File: src/rtl/dm_arbiter_if.sv
// One requester port of the data-memory arbiter: request, store data and
// byte address toward the arbiter; load data and completion pulse back.
interface dm_arbiter_if;
  logic        req;
  logic        we;
  logic [1:0]  width;
  logic [31:0] addr;
  logic [31:0] wdata;
  logic [31:0] rdata;
  logic        ack;

  modport master (output req, we, width, addr, wdata, input rdata, ack);
  modport slave  (input req, we, width, addr, wdata, output rdata, ack);
endinterface

File: src/rtl/dm_arbiter.sv
// Round-robin arbiter in front of the single-port word-wide data memory.
// Port 0 is the CPU MEM stage, port 1 the loader/DMA. Sub-word stores are
// done as read-modify-write; loads come back zero-extended at bit 0.
//
// state  | meaning
// IDLE   | no transaction; pick a requester and latch its request
// ACCESS | memory addressed; load completes, word store writes,
//        | sub-word store reads the old word
// MERGE  | sub-word store writes the merged word
module dm_arbiter #(
  parameter int ADDR_W = 10
) (
  input  logic              clk,
  input  logic              reset,
  dm_arbiter_if.slave       m0,
  dm_arbiter_if.slave       m1,
  output logic [ADDR_W-1:0] mem_addr,
  output logic              mem_we,
  output logic [31:0]       mem_wdata,
  input  logic [31:0]       mem_rdata,
  output logic              busy
);

  typedef enum logic [1:0] {IDLE, ACCESS, MERGE} state_t;

  state_t              state;
  logic                last_grant;
  logic                gnt;
  logic                we_q;
  logic [1:0]          width_q;
  logic [1:0]          lane_q;
  logic [15:0]         wdata_q;
  logic                mem_we_q;
  logic [ADDR_W-1:0]   mem_addr_q;
  logic [31:0]         mem_wdata_q;
  logic                m0_ack_q, m1_ack_q;
  logic [31:0]         m0_rdata_q, m1_rdata_q;

  logic                pick;
  logic                sel_we;
  logic [1:0]          sel_width;
  logic [31:0]         sel_addr;
  logic [31:0]         sel_wdata;

  // Addresses wrap: bits above the word index never reach the memory.
  logic unused_addr_hi;
  assign unused_addr_hi = ^{m0.addr[31:ADDR_W+2], m1.addr[31:ADDR_W+2]};

  function automatic logic is_word(input logic [1:0] width);
    return (width == 2'b00) || (width == 2'b11);
  endfunction

  function automatic logic [31:0] extract(input logic [31:0] w,
                                          input logic [1:0]  width,
                                          input logic [1:0]  lane);
    case (width)
      2'b01:   return lane[1] ? {16'b0, w[31:16]} : {16'b0, w[15:0]};
      2'b10:   return {24'b0, w[{lane, 3'b000} +: 8]};
      default: return w;
    endcase
  endfunction

  function automatic logic [31:0] merge(input logic [31:0] old,
                                        input logic [15:0] d,
                                        input logic [1:0]  width,
                                        input logic [1:0]  lane);
    logic [31:0] r;
    r = old;
    if (width == 2'b01) begin
      if (lane[1]) r[31:16] = d;
      else         r[15:0]  = d;
    end else begin
      r[{lane, 3'b000} +: 8] = d[7:0];
    end
    return r;
  endfunction

  // Both requesting: the port that did not win last time goes next.
  assign pick      = (m0.req && m1.req) ? ~last_grant : m1.req;
  assign sel_we    = pick ? m1.we    : m0.we;
  assign sel_width = pick ? m1.width : m0.width;
  assign sel_addr  = pick ? m1.addr  : m0.addr;
  assign sel_wdata = pick ? m1.wdata : m0.wdata;

  // Arbitration / access sequencing with registered memory and port outputs.
  always_ff @(posedge clk) begin
    if (reset) begin
      state       <= IDLE;
      last_grant  <= 1'b1;
      gnt         <= 1'b0;
      we_q        <= 1'b0;
      width_q     <= 2'b00;
      lane_q      <= 2'b00;
      wdata_q     <= '0;
      mem_we_q    <= 1'b0;
      mem_addr_q  <= '0;
      mem_wdata_q <= '0;
      m0_ack_q    <= 1'b0;
      m1_ack_q    <= 1'b0;
      m0_rdata_q  <= '0;
      m1_rdata_q  <= '0;
    end else begin
      m0_ack_q <= 1'b0;
      m1_ack_q <= 1'b0;
      mem_we_q <= 1'b0;
      case (state)
        IDLE: begin
          if (m0.req || m1.req) begin
            gnt         <= pick;
            last_grant  <= pick;
            we_q        <= sel_we;
            width_q     <= sel_width;
            lane_q      <= sel_addr[1:0];
            wdata_q     <= sel_wdata[15:0];
            mem_addr_q  <= sel_addr[ADDR_W+1:2];
            mem_wdata_q <= sel_wdata;
            mem_we_q    <= sel_we && is_word(sel_width);
            state       <= ACCESS;
          end
        end
        ACCESS: begin
          if (!we_q) begin
            if (gnt) m1_rdata_q <= extract(mem_rdata, width_q, lane_q);
            else     m0_rdata_q <= extract(mem_rdata, width_q, lane_q);
            m0_ack_q <= ~gnt;
            m1_ack_q <= gnt;
            state    <= IDLE;
          end else if (is_word(width_q)) begin
            m0_ack_q <= ~gnt;
            m1_ack_q <= gnt;
            state    <= IDLE;
          end else begin
            mem_wdata_q <= merge(mem_rdata, wdata_q, width_q, lane_q);
            mem_we_q    <= 1'b1;
            state       <= MERGE;
          end
        end
        MERGE: begin
          m0_ack_q <= ~gnt;
          m1_ack_q <= gnt;
          state    <= IDLE;
        end
        default: state <= IDLE;
      endcase
    end
  end

  // Reset in the write cycle must keep the pending write out of memory.
  assign mem_we    = mem_we_q & ~reset;
  assign mem_addr  = mem_addr_q;
  assign mem_wdata = mem_wdata_q;
  assign busy      = (state != IDLE);
  assign m0.ack    = m0_ack_q;
  assign m1.ack    = m1_ack_q;
  assign m0.rdata  = m0_rdata_q;
  assign m1.rdata  = m1_rdata_q;

endmodule
File: src/flat_wrapper.sv
// flat-port wrapper written by rule: the top's interface ports become plain ports
module dm_arbiter_flat 
#(
  parameter int ADDR_W = 10
)
  (clk, reset, mem_addr, mem_we, mem_wdata, mem_rdata, busy, m0_req, m0_we, m0_width, m0_addr, m0_wdata, m0_rdata, m0_ack, m1_req, m1_we, m1_width, m1_addr, m1_wdata, m1_rdata, m1_ack);
  dm_arbiter_if m0_i ();
  dm_arbiter_if m1_i ();
  input  logic clk;
  input  logic reset;
  output logic [ADDR_W-1:0] mem_addr;
  output logic mem_we;
  output logic [31:0] mem_wdata;
  input  logic [31:0] mem_rdata;
  output logic busy;
  input wire logic [$bits(m0_i.req)-1:0] m0_req;
  input wire logic [$bits(m0_i.we)-1:0] m0_we;
  input wire logic [$bits(m0_i.width)-1:0] m0_width;
  input wire logic [$bits(m0_i.addr)-1:0] m0_addr;
  input wire logic [$bits(m0_i.wdata)-1:0] m0_wdata;
  output wire logic [$bits(m0_i.rdata)-1:0] m0_rdata;
  output wire logic [$bits(m0_i.ack)-1:0] m0_ack;
  input wire logic [$bits(m1_i.req)-1:0] m1_req;
  input wire logic [$bits(m1_i.we)-1:0] m1_we;
  input wire logic [$bits(m1_i.width)-1:0] m1_width;
  input wire logic [$bits(m1_i.addr)-1:0] m1_addr;
  input wire logic [$bits(m1_i.wdata)-1:0] m1_wdata;
  output wire logic [$bits(m1_i.rdata)-1:0] m1_rdata;
  output wire logic [$bits(m1_i.ack)-1:0] m1_ack;
  assign m0_i.req = m0_req;
  assign m0_i.we = m0_we;
  assign m0_i.width = m0_width;
  assign m0_i.addr = m0_addr;
  assign m0_i.wdata = m0_wdata;
  assign m0_rdata = m0_i.rdata;
  assign m0_ack = m0_i.ack;
  assign m1_i.req = m1_req;
  assign m1_i.we = m1_we;
  assign m1_i.width = m1_width;
  assign m1_i.addr = m1_addr;
  assign m1_i.wdata = m1_wdata;
  assign m1_rdata = m1_i.rdata;
  assign m1_ack = m1_i.ack;
  dm_arbiter #(.ADDR_W(ADDR_W)) u_core (.clk(clk), .reset(reset), .m0(m0_i), .m1(m1_i), .mem_addr(mem_addr), .mem_we(mem_we), .mem_wdata(mem_wdata), .mem_rdata(mem_rdata), .busy(busy));
endmodule
File: config.mk
export PLATFORM = ihp-sg13g2
export DESIGN_NAME = dm_arbiter_flat
export DESIGN_NICKNAME = d
export VERILOG_FILES = /design/src/rtl/dm_arbiter_if.sv /design/src/rtl/dm_arbiter.sv /design/src/flat_wrapper.sv
export SDC_FILE = /design/constraint.sdc
export NUM_CORES = 1
export LEC_CHECK = 0
export ABC_AREA = 1
export BUFFER_PORTS_ARGS = -buffer_cell sg13g2_buf_2
export CAP_MARGIN = 20
export CELL_PAD_IN_SITES_DETAIL_PLACEMENT = 0
export CELL_PAD_IN_SITES_GLOBAL_PLACEMENT = 2
export CORE_MARGIN = 18
export CORE_UTILIZATION = 28
export DETAILED_ROUTE_END_ITERATION = 8
export PLACE_DENSITY_LB_ADDON = 0.1
export SYNTH_ARGS = -nofsm -noshare
export SYNTH_HDL_FRONTEND = slang
export SYNTH_SLANG_ARGS = --single-unit
File: constraint.sdc
create_clock -name clk -period 1 [get_ports clk]
set_clock_uncertainty 0.05 [all_clocks]
set_input_delay 0.2 -clock clk [delete_from_list [all_inputs] [get_ports clk]]
set_output_delay 0.2 -clock clk [all_outputs]
set_load 0.01 [all_outputs]
==> results.md, run 1 <==
- Status: finished, violations left
- Failing checks: max-fanout violations, negative setup slack
- Number of clock sinks: about 130
- Worst-skew pair later-pin latency: between 0.3 and 0.4 ns
- Vias in the first global route: roughly 9k
- RSZ-0062 raised after global routing: true
- Slowest stage delay, CP: about 0.2 ns
- Drt first pass iters: 4
- Num CTS Buffers: between 40 and 50
- Synth Instances: ~950
- Drt first-iter violations: roughly 360
- Clk buf depth: 3
- Pins over their fanout limit: 1
- Initial core utilization: 28.7%
- Simple-gate share of the synthesized area: around 17%
- WP depth: 9
- Clk root buf: buf_8
- Pin count of the biggest net entering global routing: 17
- Fin util: around 49%
- Cell leakage power: 1690 nW
- GRT busiest layer: Metal2
- First-pass GRT wire length: around 66000 µm
- Crit path buffers/inverters: 4
- GR Layer Usage Metal2: between 20% and 30%
- Fin crit period: around 1.2 ns
- Post-synthesis mux area share: 0%
- Critical path's top delay family: buffers and inverters
- Place WS: -0.389 ns
- Worst-path clk slew: roughly 0.020 ns
- RR Endpoint: u_core.m1.rdata[11]
- Synth Register Bits: ~130
- Slew Viols, Final: 0
- Mapped Area: roughly 14000 µm²
- Xor-xnor portion of the synthesized cell area: less than 1%
- Detailed Place HPWL: around 36000 µm
- Critical path peak fanout: 8
- R2R setup slack: -0.21 ns
- VDD IR-drop max: 0.0110 V
- Worst Tran Pin Value: 0.233 ns
- Total grt overflow: 0
- Ys Warns: 1
- Commonest cells post-synth: o21ai_1, a21oi_1, dfrbpq_1
- Overall routing resource usage: ~8.9%
- Input/output buffers: roughly 240
- Synth Flop Type: dfrbpq_1
- Crit-path cells: inv_2 > nand2_2 > buf_8 > nor2_2 > nor2_2 > buf_2 > buf_8 > a22oi_1 > a21oi_1
- Critical Path Source Type: flop
- Worst r2r path cells: 9
- Share of layout cells above drive strength 1: a little under two fifths
- Synth area leaders: dfrbpq_1, o21ai_1, a21oi_1
- Min-delay worst type: in2reg
- Tap cells: 0
- Synth-to-layout area growth: 72.1%
- CTS tree: built
- Antenna-violating nets left: 0
- Endpoints failing setup: 130
- Final worst slack: -0.215 ns
- Metal4 Resource Use GR: less than 1%
- Area fraction in compound gates after synthesis: about a quarter
- Hold Fails Final Rpt: 0
- Critical path data required time: 1.19 ns
- Yosys cell types: 23
- DIE WIDTH: roughly 260 µm
- Setup CP Type: reg2reg
- Floorplan row count: 57
- GP Congestion: approximately 0.53
- Maxcap violations: 0
- Part of the cycle the worst path needs: 121%
- Critical R2R Launch: u_core.width_q[1]
- Metal3 Use GR: between 15 and 20%
- Crit path to: u_core.m1.rdata[11]
- Fmax: around 820 MHz
- Routed len/inst: ~28 µm
- Count leader, synth: o21ai_1
- Critical path origin: u_core.width_q[1]
- DRC viols: 0
- # diodes: 0
- Max transition margin: roughly nine tenths
- Routed vias: ~8.4k
- Routed WL: about 45000 µm
- Area leader, netlist: dfrbpq_1
- Crit path capture type: flop
- H-tree Lvls: 5
- Nets@finish: approximately 1.8k
- Core Area: between 40000 and 50000 µm²
- Die area: between 60000 and 70000 µm²
- Initial antenna violation count: 0
- Power per cell area: just under 800 nW/µm²
- Mapped Avg Cell Area: 14.2 µm²
- Largest family of logic cells by synthesized area: compound AO/OA/AOI/OAI gates
- Seq/Total Area, Yosys: 48.4%
- Signal arrival time at the worst endpoint: about 1.4 ns
- Routed vias/inst: between 5 and 6
- Chip height: 256 µm
- Slowest CP cell: dfrbpq_2
- Io pins: 280
- Top-area cell type share of the netlist area: 48.4%
how the worst min path moves through the flow:
stage                              startpoint                   to  slack (ns)  cells after the start
after floorplan                    u_core.gnt        u_core.m0.ack        0.21                      1
after global placement    u_core.m1.rdata[31]  u_core.m1.rdata[31]        0.23                      2
after detailed placement  u_core.m1.rdata[25]  u_core.m1.rdata[25]        0.23                      2
after CTS                          m1_addr[0]     u_core.lane_q[0]        0.01                      3
after global routing            mem_rdata[22]  u_core.m1.rdata[22]        0.01                      3
final                              m1_addr[1]     u_core.lane_q[1]        0.03                      3
layer usage:
metal | wire, µm | up-vias
Metal5 | 0 | -
Metal2 | 23900 | 3763
Metal4 | 715 | 0
Metal1 | - | 4545
Metal3 | 20900 | 96
stage by stage:
step / instance area [µm²] / hold slack [ns] / power (mW) / setup TNS (ns) / instances
finish: 23300 / 0.0266 / 18.5 / -12.73 / 1619
global route: 23300 / 0.0109 / 19.2 / -21.70 / 1619
CTS: 22600 / 0.0108 / 18.3 / -12.07 / 1620
detailed placement: 19000 / 0.227 / 10.8 / -24.83 / 1501
global placement: 18900 / 0.227 / 10.8 / -20.95 / 1499
floorplan: 14600 / 0.214 / 9.31 / -1.55 / 1087
sequential cells by signal, summed over array words and instances (netlist names), 2 cells and up:
name / flops
u_core.state: 2
u_core.width_q: 2
u_core.wdata_q: 16
u_core.mem_addr: 10
u_core.lane_q: 2
u_core.m1.rdata: 32
u_core.mem_wdata: 32
u_core.m0.rdata: 32
worst min-delay path, stage by stage:
cell and delay [ns]:
buf_2 0.06, a21oi_2 0.06, a221oi_1 0.07
cells in the final DEF, fill, tap and decap left out, types with 2 or more instances in the layout:
master / instances
inv_1: 60
nand2_1: 56
a21oi_1: 108
tiehi: 134
a22oi_1: 24
o21ai_1: 212
nor2b_1: 6
inv_8: 2
buf_8: 107
inv_2: 8
nand2b_1: 28
nor2_2: 34
dlygate4sd3_1: 22
nor3_2: 25
a21oi_2: 32
buf_4: 11
buf_16: 51
dfrbpq_2: 8
nor2b_2: 5
nor2_1: 77
dfrbpq_1: 126
nor3_1: 8
a221oi_1: 3
buf_2: 275
nand3_1: 21
buf_1: 135
nand2_2: 37
layout make-up:
cell class / instances / area (µm²)
Fill cell: 2869 / 23900
Multi-Input combinational cell: 678 / 6480
Sequential cell: 134 / 6580
Inverter: 66 / 434
Clock buffer: 50 / 1510
Tie cell: 134 / 973
Clock inverter: 6 / 32.7
Timing Repair Buffer: 551 / 7320
timing repair:
item,CTS,global route
hold buffers,22,0
pin swaps,42,59
setup buffers,44,14
gates resized for setup,177,112
endpoints found under the setup margin,129,137
endpoints found under the hold margin,12,0
report_power, final:
| group | switching [mW] | internal [mW] |
|---|---|---|
| registers | 0.191 | 7.83 |
| logic | 1.73 | 1.85 |
| clock network | 2.10 | 4.77 |
| total | 4.02 | 14.4 |
cell families after synthesis:
group / after synthesis
XOR/XNOR: 1
flip-flops: 134
other: 1
AO/OA/AOI/OAI: 379
AND/OR/NAND/NOR: 298
buffers and inverters: 141
(Power assumes the default switching activity.)
==> run 2: changes to the inputs <==
==> constraint.sdc (replaced) <==
create_clock -name clk -period 1 [get_ports clk]
set_clock_uncertainty 0.05 [all_clocks]
set_input_delay 0.2 -clock clk [delete_from_list [all_inputs] [get_ports clk]]
set_output_delay 0.2 -clock clk [all_outputs]
set_load 0.005 [all_outputs]
==> run 2 against run 1 <==
Against the previous run:
- the flow still finishes with violations (max-fanout violations, negative setup slack)
- hold slack hardly changed
- sequential share of layout area increased by 0.064 points
- final cell count is 0.56% lower
- non-clock buffer count decreased by 10
- via count up 0.32%
==> results.md, run 2 (synthesis results as in run 1) <==
- Critical path data required time: 1.19 ns (about the same)
- P_sw: 4.04 mW (was 4.02 mW)
- Fin util: 49.2% (was 49.4%)
- Io pins: 280 (unchanged)
- Tap cells: 0 (unchanged)
- Final Instance Area: 23300 µm² (about the same)
- Core Area: 47300 µm² (unchanged)
- Sequential Area: 6570 µm² (was 6580 µm²)
- Antenna-violating nets left: 0 (unchanged)
- Initial core utilization: 28.7% (unchanged)
- Min-delay worst type: in2reg (unchanged)
- Worst-skew pair later-pin latency: 0.38 ns (was 0.37 ns)
- Part of the cycle the worst path needs: 118% (was 121%)
- Comb power frac: 19.2% (was 19.4%)
- Routed WL: 45700 µm (was 45500 µm)
- Placed instance area: 18800 µm² (was 19000 µm²)
- VDD IR-drop max: 0.0137 V (was 0.0110 V)
- # diodes: 0 (unchanged)
- Most frequent cells in the layout: buf_2, o21ai_1, tiehi (was buf_2, o21ai_1, buf_1)
- Nets@finish: 1774 (was 1784)
- Failing checks: max-fanout violations, negative setup slack (unchanged)
- Place WS: -0.266 ns (was -0.389 ns)
- Routed vias: 8431 (was 8404)
- Power per cell area: 797 nW/µm² (was 792 nW/µm²)
- Total grt overflow: 0 (unchanged)
- Area occupied by multi-input gates: 6490 µm² (was 6480 µm²)
- Fmax: 845 MHz (was 823 MHz)
- Synth-to-layout area growth: 71.6% (was 72.1%)
- H-tree Lvls: 5 (unchanged)
- Signal arrival time at the worst endpoint: 1.37 ns (was 1.40 ns)
- Num CTS Buffers: 49 (unchanged)
- Die area: 65500 µm² (unchanged)
- Filler cells: 2879 (was 2869)
- Sw Ratio: 21.8% (about the same)
- Maxcap violations: 0 (unchanged)
- Clk root buf: buf_8 (unchanged)
- Sequential power share: 43.2% (was 43.4%)
- Worst-path clk slew: 0.03 ns (was 0.02 ns)
- First-pass GRT wire length: 66500 µm (was 65800 µm)
- Critical path peak fanout: 8 (unchanged)
- Internal power: 14.5 mW (was 14.4 mW)
- Worst Tran Pin Value: 0.209 ns (was 0.233 ns)
- R2R setup slack: -0.18 ns (was -0.21 ns)
- Overall routing resource usage: 9.07% (was 8.95%)
- Total power: 18.5 mW (about the same)
- CTS tree: built (unchanged)
- Status: finished, violations left (unchanged)
- Final worst slack: -0.184 ns (was -0.215 ns)
- Input/output buffers: 239 (unchanged)
- Number of clock sinks: 134 (unchanged)
- Routed vias/inst: 5.24 (was 5.19)
- Floorplan row count: 57 (unchanged)
- Setup CP Type: reg2reg (unchanged)
- GP Congestion: 0.537 (was 0.532)
- GR Layer Usage Metal2: 21.7% (was 21.0%)
- Clock share of power: 37.6% (was 37.2%)
- Detailed Place HPWL: 36200 µm (was 36500 µm)
- Routed len/inst: 28.4 µm (was 28.1 µm)
- Fin crit period: 1.18 ns (was 1.21 ns)
- Chip height: 256 µm (unchanged)
- Crit path capture type: flop (unchanged)
- Slew Viols, Final: 0 (unchanged)
- Pin count of the biggest net entering global routing: 17 (unchanged)
- Critical Path Source Type: flop (unchanged)
- Cell leakage power: 1690 nW (about the same)
- Drt first pass iters: 5 (was 4)
- GRT busiest layer: Metal2 (unchanged)
- Vias in the first global route: 8951 (was 9085)
- Share of layout cells above drive strength 1: 37.1% (was 36.9%)
- Metal3 Use GR: 15.2% (was 15.1%)
- Pins over their fanout limit: 1 (unchanged)
- DIE WIDTH: 256 µm (unchanged)
- RSZ-0062 raised after global routing: true (unchanged)
- Clk buf depth: 3 (unchanged)
- Initial antenna violation count: 0 (unchanged)
- Max transition margin: 91.7% (was 90.7%)
- Hold Fails Final Rpt: 0 (unchanged)
- Drt first-iter violations: 495 (was 357)
- Metal4 Resource Use GR: 0.0463% (was 0.251%)
- DRC viols: 0 (unchanged)
- Commonest non-fill, non-tap cell in the layout: buf_2 (unchanged)
- Endpoints failing setup: 130 (unchanged)
-- run 2: metrics by stage --
stage | hold WS [ns] | setup TNS (ns) | instances
global route | 0.00621 | -23.30 | 1610
finish | 0.0270 | -13.83 | 1610
detailed placement | 0.228 | -21.49 | 1492
CTS | 0.00323 | -11.98 | 1589
global placement | 0.227 | -20.17 | 1492
floorplan | 0.214 | -1.55 | 1087
-- run 2: path summary, 6_finish.rpt --
| check | startpoint | to | cells after the start |
|---|---|---|---|
| worst max register to register | u_core.width_q[1] | u_core.m0.rdata[13] | 9 |
| worst min register to register | u_core.m0.rdata[25] | u_core.m0.rdata[25] | 2 |
| worst min-delay path | mem_rdata[22] | u_core.m0.rdata[22] | 3 |
| worst max-delay path | u_core.width_q[1] | u_core.m0.rdata[13] | 9 |
-- run 2: routing by layer --
metal | share of wire, % | wire, µm
Metal5 | 0 | 0
Metal4 | 1.6 | 716
Metal3 | 46 | 21100
Metal2 | 52 | 23900
-- run 2: repair_timing --
action	in CTS	in global routing
endpoints found under the hold margin	12	0
setup buffers	22	29
gates resized for setup	173	128
endpoints found under the setup margin	132	135
pin swaps	45	62
hold buffers	22	0
-- run 2: cell type report --
type / instances / area share, %
multi-input combinational: 678 / 27.9
clock buffer: 51 / 6.53
timing repair buffer: 541 / 31.0
clock inverter: 6 / 0.140
inverter: 66 / 1.92
sequential: 134 / 28.3
tie: 134 / 4.18
-- run 2: worst max-delay path, stage by stage, from the launching register on --
cell	delay, ns
dfrbpq_2	0.19
inv_2	0.03
nand2_2	0.07
buf_1	0.09
nor2_2	0.11
nor2_2	0.07
buf_1	0.07
buf_4	0.09
a22oi_1	0.17
a21oi_1	0.10
-- run 2: power groups by stage --
stage / registers (mW) / clock network (mW) / logic (mW)
floorplan: 8.02 / 0 / 1.23
global placement: 8.07 / 0 / 2.65
detailed placement: 8.07 / 0 / 2.66
CTS: 8.02 / 7.06 / 3.16
global route: 8.05 / 7.35 / 3.88
finish: 8.01 / 6.96 / 3.55
